--- config.mk ---
export PLATFORM = ihp-sg13g2
export DESIGN_NAME = interrupt_sequencer
export DESIGN_NICKNAME = d
export VERILOG_FILES = /design/src/rtl/interrupt_pkg.sv /design/src/rtl/irq_sync_edge.sv /design/src/rtl/interrupt_sequencer.sv
export SDC_FILE = /design/constraint.sdc
export NUM_CORES = 1
export LEC_CHECK = 0
export BUFFER_PORTS_ARGS = -buffer_cell sg13g2_buf_2
export CELL_PAD_IN_SITES_DETAIL_PLACEMENT = 1
export CELL_PAD_IN_SITES_GLOBAL_PLACEMENT = 1
export CORE_ASPECT_RATIO = 1.75
export CORE_MARGIN = 22
export CORE_UTILIZATION = 36
export CTS_CLUSTER_DIAMETER = 50
export CTS_CLUSTER_SIZE = 8
export DETAILED_ROUTE_END_ITERATION = 16
export PLACE_DENSITY = 0.85
export SYNTH_ARGS = -nofsm -noshare
export SYNTH_HDL_FRONTEND = slang
export SYNTH_SLANG_ARGS = --single-unit
--- constraint.sdc ---
create_clock -name clk -period 1.4 [get_ports clk]
set_clock_uncertainty 0.1 [all_clocks]
set_input_delay 0.42 -clock clk [delete_from_list [all_inputs] [get_ports clk]]
set_output_delay 0.42 -clock clk [all_outputs]
set_load 0.02 [all_outputs]
--- src/rtl/interrupt_pkg.sv ---
// Shared types and constants for the interrupt entry sequencer.
package interrupt_pkg;

  localparam int unsigned PC_W   = 32;
  localparam int unsigned FL_W   = 3;
  localparam int unsigned WORD_W = 16;

  localparam logic [WORD_W-1:0] DEFAULT_VECTOR_ADDR = 16'h0002;

  typedef enum logic [2:0] {
    ST_IDLE,
    ST_DRAIN,
    ST_PUSH_HI,
    ST_PUSH_LO,
    ST_PUSH_FL,
    ST_VECTOR,
    ST_LOAD,
    ST_SERVICE
  } state_e;

  // Order in which context words are pushed to the stack
  typedef enum logic [1:0] {
    CTX_HI = 2'd0,
    CTX_LO = 2'd1,
    CTX_FL = 2'd2
  } ctx_word_e;

  typedef struct packed {
    logic [PC_W-1:0] pc;
    logic [FL_W-1:0] fl;
  } ctx_t;

  function automatic logic [WORD_W-1:0] ctx_word(input ctx_t ctx, input ctx_word_e sel);
    logic [WORD_W-1:0] w;
    w = '0;
    case (sel)
      CTX_HI:  w = ctx.pc[PC_W-1:WORD_W];
      CTX_LO:  w = ctx.pc[WORD_W-1:0];
      CTX_FL:  w = {{(WORD_W-FL_W){1'b0}}, ctx.fl};
      default: w = '0;
    endcase
    return w;
  endfunction

endpackage

--- src/rtl/irq_sync_edge.sv ---
// Synchronises the async interrupt level, detects rising edges and keeps a
// single-deep pending flag plus a sticky overflow flag.
module irq_sync_edge (
  input  logic clk,
  input  logic reset,
  input  logic i_irq,
  input  logic i_clear,
  output logic o_pending,
  output logic o_dropped
);

  logic r_sync1;
  logic r_sync2;
  logic r_sync3;
  logic r_pending;
  logic r_dropped;
  logic w_edge;

  assign w_edge    = r_sync2 & ~r_sync3;
  assign o_pending = r_pending;
  assign o_dropped = r_dropped;

  // A new edge wins over a same-cycle clear so it is never lost
  always_ff @(posedge clk) begin
    if (reset) begin
      r_sync1   <= 1'b0;
      r_sync2   <= 1'b0;
      r_sync3   <= 1'b0;
      r_pending <= 1'b0;
      r_dropped <= 1'b0;
    end else begin
      r_sync1 <= i_irq;
      r_sync2 <= r_sync1;
      r_sync3 <= r_sync2;
      if (w_edge) begin
        r_pending <= 1'b1;
        if (r_pending && !i_clear) begin
          r_dropped <= 1'b1;
        end
      end else if (i_clear) begin
        r_pending <= 1'b0;
      end
    end
  end

endmodule

--- src/rtl/interrupt_sequencer.sv ---
// Interrupt entry sequencer: freezes fetch, drains, pushes PC/flags context,
// fetches the handler vector and redirects fetch, then waits for RTI.
module interrupt_sequencer
  import interrupt_pkg::*;
#(
  parameter int unsigned       DRAIN_CYCLES = 3,
  parameter logic [WORD_W-1:0] VECTOR_ADDR  = DEFAULT_VECTOR_ADDR
) (
  input  logic              clk,
  input  logic              reset,
  input  logic              irq_in,
  input  logic              stall_in,
  input  logic              branch_taken,
  input  logic [PC_W-1:0]   pc_in,
  input  logic [FL_W-1:0]   flags_in,
  input  logic              rti_commit,
  output logic              int_out,
  output logic              freeze_fetch,
  output logic              push_valid,
  output logic [WORD_W-1:0] push_data,
  input  logic              push_ready,
  output logic              rd_req,
  output logic [WORD_W-1:0] rd_addr,
  input  logic              rd_valid,
  input  logic [WORD_W-1:0] rd_data,
  output logic              pc_load,
  output logic [PC_W-1:0]   pc_load_value,
  output logic              busy,
  output logic              irq_dropped
);

  localparam int unsigned CNT_W = (DRAIN_CYCLES > 1) ? $clog2(DRAIN_CYCLES) : 1;

  state_e            r_state;
  logic [CNT_W-1:0]  r_cnt;
  ctx_t              r_ctx;
  logic [WORD_W-1:0] r_vector;
  logic              r_rd_armed;
  logic              r_int_out;
  logic              r_freeze;
  logic              r_push_valid;
  logic [WORD_W-1:0] r_push_data;
  logic              r_rd_req;
  logic              r_pc_load;
  logic              r_busy;

  state_e            w_state_nxt;
  logic [CNT_W-1:0]  w_cnt_nxt;
  logic              w_take;
  logic              w_latch;
  logic              w_armed_nxt;
  logic              w_pending;
  logic              w_dropped;
  logic              w_freeze_nxt;
  logic              w_push_valid_nxt;
  logic [WORD_W-1:0] w_push_data_nxt;
  logic              w_rd_req_nxt;
  logic              w_pc_load_nxt;
  logic              w_busy_nxt;

  irq_sync_edge u_sync (
    .clk      (clk),
    .reset    (reset),
    .i_irq    (irq_in),
    .i_clear  (w_take),
    .o_pending(w_pending),
    .o_dropped(w_dropped)
  );

  // Next state plus next-cycle outputs; outputs are registered from next state
  always_comb begin
    w_state_nxt = r_state;
    w_cnt_nxt   = r_cnt;
    w_take      = 1'b0;
    w_latch     = 1'b0;
    w_armed_nxt = 1'b0;
    case (r_state)
      ST_IDLE: begin
        if (w_pending && !stall_in && !branch_taken) begin
          w_take      = 1'b1;
          w_cnt_nxt   = CNT_W'(DRAIN_CYCLES - 1);
          w_state_nxt = ST_DRAIN;
        end
      end
      ST_DRAIN: begin
        if (r_cnt == '0) begin
          w_state_nxt = ST_PUSH_HI;
        end else begin
          w_cnt_nxt = r_cnt - CNT_W'(1);
        end
      end
      ST_PUSH_HI: if (push_ready) w_state_nxt = ST_PUSH_LO;
      ST_PUSH_LO: if (push_ready) w_state_nxt = ST_PUSH_FL;
      ST_PUSH_FL: if (push_ready) w_state_nxt = ST_VECTOR;
      ST_VECTOR: begin
        // Read data cannot return before the request has been seen for a cycle
        if (r_rd_armed && rd_valid) begin
          w_latch     = 1'b1;
          w_state_nxt = ST_LOAD;
        end else begin
          w_armed_nxt = 1'b1;
        end
      end
      ST_LOAD:    w_state_nxt = ST_SERVICE;
      ST_SERVICE: if (rti_commit) w_state_nxt = ST_IDLE;
      default:    w_state_nxt = ST_IDLE;
    endcase

    w_freeze_nxt     = (w_state_nxt != ST_IDLE) && (w_state_nxt != ST_SERVICE);
    w_push_valid_nxt = (w_state_nxt == ST_PUSH_HI) || (w_state_nxt == ST_PUSH_LO) ||
                       (w_state_nxt == ST_PUSH_FL);
    w_rd_req_nxt     = (w_state_nxt == ST_VECTOR);
    w_pc_load_nxt    = (w_state_nxt == ST_LOAD);
    w_busy_nxt       = (w_state_nxt != ST_IDLE);
    case (w_state_nxt)
      ST_PUSH_HI: w_push_data_nxt = ctx_word(r_ctx, CTX_HI);
      ST_PUSH_LO: w_push_data_nxt = ctx_word(r_ctx, CTX_LO);
      ST_PUSH_FL: w_push_data_nxt = ctx_word(r_ctx, CTX_FL);
      default:    w_push_data_nxt = '0;
    endcase
  end

  always_ff @(posedge clk) begin
    if (reset) begin
      r_state      <= ST_IDLE;
      r_cnt        <= '0;
      r_ctx        <= '0;
      r_vector     <= '0;
      r_rd_armed   <= 1'b0;
      r_int_out    <= 1'b0;
      r_freeze     <= 1'b0;
      r_push_valid <= 1'b0;
      r_push_data  <= '0;
      r_rd_req     <= 1'b0;
      r_pc_load    <= 1'b0;
      r_busy       <= 1'b0;
    end else begin
      r_state      <= w_state_nxt;
      r_cnt        <= w_cnt_nxt;
      r_rd_armed   <= w_armed_nxt;
      r_int_out    <= w_take;
      r_freeze     <= w_freeze_nxt;
      r_push_valid <= w_push_valid_nxt;
      r_push_data  <= w_push_data_nxt;
      r_rd_req     <= w_rd_req_nxt;
      r_pc_load    <= w_pc_load_nxt;
      r_busy       <= w_busy_nxt;
      if (w_take) begin
        r_ctx.pc <= pc_in;
        r_ctx.fl <= flags_in;
      end
      if (w_latch) begin
        r_vector <= rd_data;
      end
    end
  end

  always_ff @(posedge clk) begin
    if (!reset) begin
      assert (DRAIN_CYCLES != 0) else $error("interrupt_sequencer: DRAIN_CYCLES must be nonzero");
    end
  end

  assign int_out       = r_int_out;
  assign freeze_fetch  = r_freeze;
  assign push_valid    = r_push_valid;
  assign push_data     = r_push_data;
  assign rd_req        = r_rd_req;
  assign rd_addr       = VECTOR_ADDR;
  assign pc_load       = r_pc_load;
  assign pc_load_value = {16'h0000, r_vector};
  assign busy          = r_busy;
  assign irq_dropped   = w_dropped;

endmodule

==> results of run 1 <==
[synthesized netlist by cell type, drive strengths merged, types with 3 or more instances]
cell type | n | area share
nand2b | 3 | 0.0040
inv | 5 | 0.0040
and3 | 3 | 0.0056
buf | 61 | 0.076
nand2 | 107 | 0.11
and2 | 4 | 0.0053
a21oi | 58 | 0.077
nand3 | 7 | 0.0093
nor2b | 6 | 0.0085
dfrbpq | 84 | 0.60
a22oi | 19 | 0.030
nor2 | 24 | 0.031
[metal layers]
metal	wire, um	vias up
Metal5	0	-
Metal4	779	0
Metal3	7330	90
Metal2	9060	1479
Metal1	-	1746
[placed cells by master (no fill, tap or decap)]
cell      instances
a21oi_1          55
a21oi_2           3
a221oi_1          2
a22oi_1          19
and2_1            4
and3_1            1
and3_2            2
and4_1            2
buf_1            44
buf_16           19
buf_2           112
buf_8            13
dfrbpq_1         81
dfrbpq_2          3
inv_1            17
mux2_1            1
nand2_1         106
nand2_2           1
nand2b_1          3
nand3_1           7
nand4_1           2
nor2_1           12
nor2_2           12
nor2b_1           5
nor2b_2           1
nor3_1            1
nor3_2            1
nor4_1            1
nor4_2            1
o21ai_1           1
or2_1             2
tiehi            85
tielo            31
xnor2_1           1
xor2_1            1
[layout make-up]
type | count | area (sq um)
fillers | 1261 | 8680
clock buffers | 17 | 749
flip-flops and latches | 84 | 4120
multi-input cells | 247 | 2180
inverters | 5 | 27.2
repair buffers | 171 | 1750
clock inverters | 12 | 65.3
tie cells | 116 | 842
[registers in the layout, indices dropped and copies added (netlist names), 2 cells and up]
name       flops
r_ctx         35
push_data     16
r_vector      16
r_state        3
r_cnt          2
[through the flow]
step / hold WS [ps] / cell area [sq um]
after floorplan: 146 / 7660
after detailed placement: 152 / 8780
after CTS: 147 / 9670
after global routing: 127 / 9740
after global placement: 149 / 8780
final: 161 / 9740
[path summary, 6_finish.rpt]
path,slack (ps),to
max,-60,push_data[12]
min,160,u_sync.r_sync2
max reg2reg,-60,push_data[12]
min reg2reg,160,u_sync.r_sync2
[where the power goes]
group | switching (W) | internal (W)
registers | 0.00000809 | 0.00328
clock network | 0.000778 | 0.00173
logic | 0.000147 | 0.0000931
total | 0.000934 | 0.00511
[timing repair]
action                     CTS  global route
setup endpoints to repair   54            63
pin swaps                   13             9
gates resized for setup      9            14
setup buffers                5             3
[cell families (layout without fill, tap and decap cells)]
logic type / Yosys count / count (layout) / share of synthesized area
AO/OA/AOI/OAI: 80 / 80 / 0.113
XOR/XNOR: 2 / 2 / 0.00426
buffers and inverters: 66 / 205 / 0.0803
flip-flops: 84 / 84 / 0.603
multiplexers: 1 / 1 / 0.00266
other: 2 / 116 / 0.00213
AND/OR/NAND/NOR: 164 / 164 / 0.194
[worst max-delay path: stages, from the launching register on]
cell and delay [ps]:
dfrbpq_2 200, buf_2 90, nor2b_1 70, mux2_1 110, a221oi_1 160, buf_2 150
xnor2_1 100, a22oi_1 100, buf_8 120, buf_2 90, nor2_1 50
==> metrics.csv, run 1 <==
metric,value,unit
worst vdd ir,0.0103,V
Die Area,33500,sq um
worst r2r src,r_state[0],
initial antenna violation count,0,
Finish-stage setup viols,16,
TritonCTS buffer count,17,
Die Y-Extent,226,um
#FFs+latches synth,84,
hold buffers post-CTS,0,
antenna cells,0,
hold-critical path depth,1,
Post-DP HPWL,13.5,mm
crit path kind,reg -> reg,
GRT Resource Usage Total,0.0723,
"CTS clk-pin slew, worst paths",30,ps
Rows,47,
CTS Sinks,84,
Synth Flop Type,dfrbpq_1,
H-tree Lvls,4,
Routed WL,17.2,mm
Rel. slew slack,0.919,
failing checks,"fanout limit, setup timing",
GP Congestion,0.577,
io pins,130,
Yosys cell types,30,
post-route setup TNS,-742,ps
DR iter-0 viols,146,
CTS tree,done,
tapcells inserted,0,
Post-DRT Antenna Nets,0,
number of max-cap violations,0,
initial core utilization,0.370,
Worst EP required,1480,ps
Worst-Margin Slew,204,ps
worst hold start,u_sync.r_sync1,
Die Wd,148,um
cell area after synthesis,6820,sq um
DP Cell Count,615,
register area share after synthesis,0.603,
Peak Freq,0.683,GHz
clock buffer depth,2,
RSZ-0062 raised after global routing,yes,
dpl ws,-356,ps
clk root buf,buf_8,
first-pass GRT wire length,26.1,mm
CP arrival,1540,ps
Avg Vias per Cell,5.08,
final core area utilization,0.529,
Synth Instances,399,
layer carrying the most global-route usage,Metal2,
Post-route DRC,0,
"Hold Vio Cnt, Final",0,
via count,3315,
post-DR wirelength/cell,26.3,um
area grow syn2layout,42.8,%
Pwr Density,620,nW/um^2
fin crit share,1.05,
max-fanout violation count,1,
Tot Pwr,0.00604,W
vias in the first global route,3616,
status,"finished, violations left",
fin crit period,1460,ps
endpoint class of the critical path,register,
Worst-Skew Late Latency,300,ps
crit path max fanout,7,
worst min path class,reg -> reg,
share of layout cells above drive strength 1,0.258,
GR Overflow Total,0,
I/O Buffers,97,
Metal3 usage,0.108,
worst reg2reg path depth,10,
Nets,701,
pin count of the biggest net entering global routing,17,
GR Util Metal2,0.190,
Ys Warns,1,
leakage,535,nW
First-pass DRT Iterations,4,
Worst Setup Start Kind,register,
critical path startpoint,r_state[0],
Final WS setup,-63.7,ps
Post-Layout Cell Count,652,
max-slew violation count,0,
Core Area,18400,sq um
Avg Synthesized Cell Area,17.1,sq um
Metal4 Track Usage GR,0.000820,
Note: power is estimated with default switching activity, not from simulation.
==> run 2, diff against run 1 <==
ABC_AREA = 1   (was not set)
PLACE_DENSITY = 0.86   (was 0.85)
clock period = 1.2 ns   (was 1.4 ns; I/O delays follow)
==> run 2 against run 1 <==
Compared with the run above:
- the run still ends with fanout limit, setup timing unresolved
- register-to-register slack got worse by 240 ps
- area after synthesis fell by 0.37%
- cell count rose by 7.2%
- critical path depth rose by 2
- final area rose by 8.0%
- critical endpoint is now push_data[0]
==> metrics.csv, run 2 <==
metric,value,unit
status,"finished, violations left",
failing checks,"fanout limit, setup timing",
Peak Freq,0.666,GHz
Post-synth top cells,"84 x dfrbpq_1, 65 x a21oi_1, 61 x inv_1, 53 x o21ai_1, 49 x buf_1",
Rows,47,
Avg Synthesized Cell Area,16.3,sq um
Worst-Skew Late Latency,300,ps
register area share after synthesis,0.605,
via count,3663,
storage element area,4120,sq um
H-tree Lvls,4,
worst vdd ir,0.00980,V
hold_ws,116,ps
GRT Resource Usage Total,0.0827,
Synth Instances,416,
worst reg2reg path depth,12,
First-pass DRT Iterations,4,
area grow syn2layout,54.7,%
Post-route DRC,0,
post-synth top area share,0.605,
Final WS setup,-302,ps
Die Y-Extent,226,um
TritonCTS buffer count,17,
Nets,748,
vias in the first global route,3860,
max-slew violation count,0,
fin crit period,1500,ps
crit path max fanout,6,
initial core utilization,0.369,
fill cell total of the finished layout,1233,
Tot Pwr,0.00758,W
leakage,500,nW
worst min path class,in -> reg,
Die Area,33400,sq um
"top cells by area, synth","dfrbpq_1 61%, a21oi_1 8.7%, o21ai_1 7.1%, buf_1 5.2%, inv_1 4.9%",
I/O Buffers,97,
hold-critical path depth,2,
multi-input logic area,2070,sq um
GR Overflow Total,0,
"CTS clk-pin slew, worst paths",30,ps
fin crit share,1.25,
Pwr Density,720,nW/um^2
fin area,10500,sq um
most frequent cell after synthesis,dfrbpq_1,
Worst Setup Start Kind,register,
Synth Flop Type,dfrbpq_1,
Die Wd,148,um
Post-DP HPWL,13.9,mm
DR iter-0 viols,251,
CP arrival,1570,ps
Worst EP required,1270,ps
Core Area,18400,sq um
crit path kind,reg -> reg,
Avg Vias per Cell,5.24,
share of layout cells above drive strength 1,0.300,
area post-placement,8830,sq um
io pins,130,
CTS tree,done,
tapcells inserted,0,
final core area utilization,0.571,
max-fanout violation count,1,
clk root buf,buf_8,
pin count of the biggest net entering global routing,17,
"most common cell after layout, fill and taps aside",buf_2,
post-DR wirelength/cell,29.3,um
RSZ-0062 raised after global routing,yes,
Ys Warns,1,
Finish-stage setup viols,70,
antenna cells,0,
#FFs+latches synth,84,
dpl ws,-369,ps
Rel. slew slack,0.922,
Worst-Margin Slew,196,ps
Yosys cell types,21,
clock buffer depth,2,
first-pass GRT wire length,29.5,mm
"area leader, netlist",dfrbpq_1,
Post-DRT Antenna Nets,0,
Routed WL,20.5,mm
initial antenna violation count,0,
"commonest non-fill, non-tap cells in the layout","112 x buf_2, 85 x tiehi, 82 x dfrbpq_1, 69 x inv_1, 56 x a21oi_1",
endpoint class of the critical path,register,
GP Congestion,0.570,
"Hold Vio Cnt, Final",0,
Largest register FFs,35,
number of max-cap violations,0,
Largest Register,r_ctx,
CTS Sinks,84,
cell area after synthesis,6800,sq um
==> run 2: cells by family (layout without fill, tap and decap cells) <==
| group | Yosys count | count (layout) | synth area share |
|---|---|---|---|
| flops | 84 | 84 | 0.605 |
| compound gates | 127 | 127 | 0.177 |
| buf+inv | 113 | 282 | 0.108 |
| simple gates | 90 | 90 | 0.108 |
| other cells | 2 | 116 | 0.00214 |
==> run 2: layer usage <==
metal / wire length [um] / track usage / vias to the layer above
Metal3: 7810 / 0.108 / 106
Metal2: 11900 / 0.237 / 1728
Metal4: 796 / 0.00124 / 0
Metal1: - / - / 1829
Metal5: 0 / 0 / -
==> run 2: layout make-up <==
cell class | instances | share of cell area
flip-flops and latches | 84 | 0.392
repair buffers | 191 | 0.220
multi-input cells | 217 | 0.197
tie cells | 116 | 0.0801
clock buffers | 17 | 0.0713
inverters | 62 | 0.0340
clock inverters | 12 | 0.00621
==> run 2: worst paths after layout <==
check	from	to	slack, ps
setup reg to reg	r_state[0]	push_data[0]	-300
setup / recovery	r_state[0]	push_data[0]	-300
hold reg to reg	u_sync.r_sync1	u_sync.r_sync2	170
hold / removal	irq_in	u_sync.r_sync1	120
==> run 2: timing repair <==
item | CTS | global route
hold buffers | 0 | 0
setup buffers | 16 | 10
pin swaps | 12 | 15
setup endpoints to repair | 73 | 73
gates resized for setup | 68 | 24
==> run 2: critical path, stage by stage, from the launching register on <==
cell	delay [ps]
dfrbpq_2	210
inv_2	40
nor2_2	60
nand3_1	80
buf_1	90
nand2_2	60
nor2_2	110
nand3_1	120
o21ai_1	150
nand2_2	90
buf_1	90
buf_2	100
a21oi_2	70
==> run 2: through the flow <==
stage	cells	setup TNS, ps
after global routing	699	-14470
after CTS	691	-3140
after global placement	647	-14340
after floorplan	530	-3550
final	699	-7810
after detailed placement	647	-17280
==> run 2: where the power goes <==
| part | internal, W | switching (W) | total, W |
|---|---|---|---|
| sequential | 0.00388 | 0.0000274 | 0.00391 |
| combinational | 0.000284 | 0.000387 | 0.000670 |
| clock | 0.00202 | 0.000972 | 0.00300 |
==> run 3, diff against run 2 <==
CORE_UTILIZATION = 40   (was 36)
PLACE_DENSITY = 0.9   (was 0.86)
SETUP_SLACK_MARGIN = 0.02   (was not set)
clock period = 1.6 ns   (was 1.2 ns; I/O delays follow)
==> run 3 against run 2 <==
Compared with the run above:
- the flow finishes with violations (fanout limit)
- maximum frequency shrank 2.0%
- total power decreased by 27%
- final area is 9.6% lower
- via count fell by 7.7%
- critical path depth shrank 3
- routed wire length down 13%
- highest routed layer unchanged
- first-iteration DRC count fell by 52%
- core utilization is 0.32 points lower
- global-route usage fell by 0.35 points
- largest power group unchanged
==> metrics.csv, run 3 (synthesized netlist as in run 2, its figures left out) <==
metric,value,unit
status,"finished, violations left",
failing checks,fanout limit,
max-slew violation count,0,
fin crit share,0.957,
Post-DP HPWL,13.0,mm
Largest register FFs,35,
initial antenna violation count,0,
via count,3382,
Rel. slew slack,0.912,
hold-critical path depth,1,
CP Cell Sequence,nand3_1 -> nand2_1 -> nand2_2 -> nor2_2 -> nand3_1 -> o21ai_1 -> nand2_2 -> buf_1 -> a21oi_1,
initial core utilization,0.406,
clock buffer depth,2,
tapcells inserted,0,
Largest Register,r_ctx,
area grow syn2layout,39.8,%
antenna cells,0,
worst hold start,u_sync.r_sync1,
Worst Setup Start Kind,register,
number of max-cap violations,0,
Pwr Density,578,nW/um^2
Nets,714,
GR Overflow Total,0,
FF-to-FF End,push_data[0],
CTS Sinks,84,
io pins,130,
CP arrival,1590,ps
Die Area,30900,sq um
TritonCTS buffer count,17,
Hold Path End,u_sync.r_sync2,
Worst EP required,1660,ps
Metal3 wire len,7.15,mm
leakage,432,nW
H-tree Lvls,4,
worst vdd ir,0.00417,V
DR iter-0 viols,120,
fin crit period,1530,ps
clk root buf,buf_8,
crit path kind,reg -> reg,
GRT Resource Usage Total,0.0792,
worst r2r src,r_state[0],
Finish-stage setup viols,0,
GP Congestion,0.578,
vias in the first global route,3688,
Worst-Skew Late Latency,290,ps
CTS tree,done,
Rows,45,
I/O Buffers,97,
"CTS clk-pin slew, worst paths",30,ps
Core Area,16700,sq um
Metal4 routed WL,569,um
RSZ-0062 raised after global routing,no,
Metal2 Wirelength,10.1,mm
dpl ws,-128,ps
First-pass DRT Iterations,4,
worst reg2reg path depth,9,
Post-route DRC,0,
Die Wd,143,um
r2r setup slk,70,ps
Routed WL,17.8,mm
hold_ws,171,ps
Slowest cell on crit path,dfrbpq_2,
fill cell total of the finished layout,1178,
crit path max fanout,6,
"commonest non-fill, non-tap cells in the layout","104 x buf_2, 85 x tiehi, 81 x dfrbpq_1, 73 x inv_1, 65 x a21oi_1",
Post-DRT Antenna Nets,0,
"Hold Vio Cnt, Final",0,
endpoint class of the critical path,register,
first-pass GRT wire length,26.3,mm
post-DR wirelength/cell,26.7,um
Avg Vias per Cell,5.09,
max incr delay on CP,220,ps
Peak Freq,0.653,GHz
Final WS setup,68.1,ps
Worst-Margin Slew,221,ps
"most common cell after layout, fill and taps aside",buf_2,
share of layout cells above drive strength 1,0.229,
hold buffers post-CTS,0,
max-fanout violation count,1,
final core area utilization,0.568,
worst min path class,reg -> reg,
Die Y-Extent,216,um
pin count of the biggest net entering global routing,17,
run 3: how the worst max path moves through the flow:
stage	start	end	slack [ps]	cells after the start
floorplan	rd_valid	push_data[1]	30	9
finish	r_state[0]	push_data[0]	70	9
global route	r_state[0]	push_data[13]	3	9
global placement	rd_valid	push_data[4]	4	11
CTS	r_state[1]	push_data[13]	20	11
detailed placement	rd_valid	push_data[15]	-130	10
run 3: worst max-delay path, delay by kind of cell, from the launching register on:
kind                   cells  cell delay, ps
DFF                        1             220
buffers and inverters      1             110
and+or+nand+nor            6             690
AOI/OAI and AO/OA          2             270
run 3: timing repair:
action	in CTS	in global routing
endpoints found under the setup margin	4	17
setup buffers	0	3
resized for setup	2	8
pin swaps	2	6
run 3: per-layer routing:
metal	global-route usage	part of all wire	up-vias
Metal1	-	-	1758
Metal2	0.211	0.57	1556
Metal3	0.113	0.40	68
Metal4	0.00341	0.032	0
Metal5	0	0	-
run 3: where the power goes:
group / switching, W / internal [W] / total [W]
registers: 0.0000204 / 0.00291 / 0.00293
clock network: 0.000681 / 0.00152 / 0.00220
logic: 0.000233 / 0.000131 / 0.000364
run 3: metrics by stage:
step           instances  area, sq um  setup TNS, ps  power (W)
6_report             665         9500              0    0.00549
2_1_floorplan        530         7620              0    0.00315
4_1_cts              662         9450              0    0.00550
3_5_place_dp         633         8630          -1770    0.00328
5_1_grt              665         9500              0    0.00565
3_3_place_gp         633         8630              0    0.00327
run 3: area by class of cell:
type | count | area, sq um | area share
Sequential cell | 84 | 4120 | 0.434
Multi-Input combinational cell | 217 | 1950 | 0.205
Timing Repair Buffer | 157 | 1430 | 0.151
Tie cell | 116 | 842 | 0.0886
Clock buffer | 17 | 749 | 0.0789
Inverter | 62 | 343 | 0.0361
Clock inverter | 12 | 65.3 | 0.00687
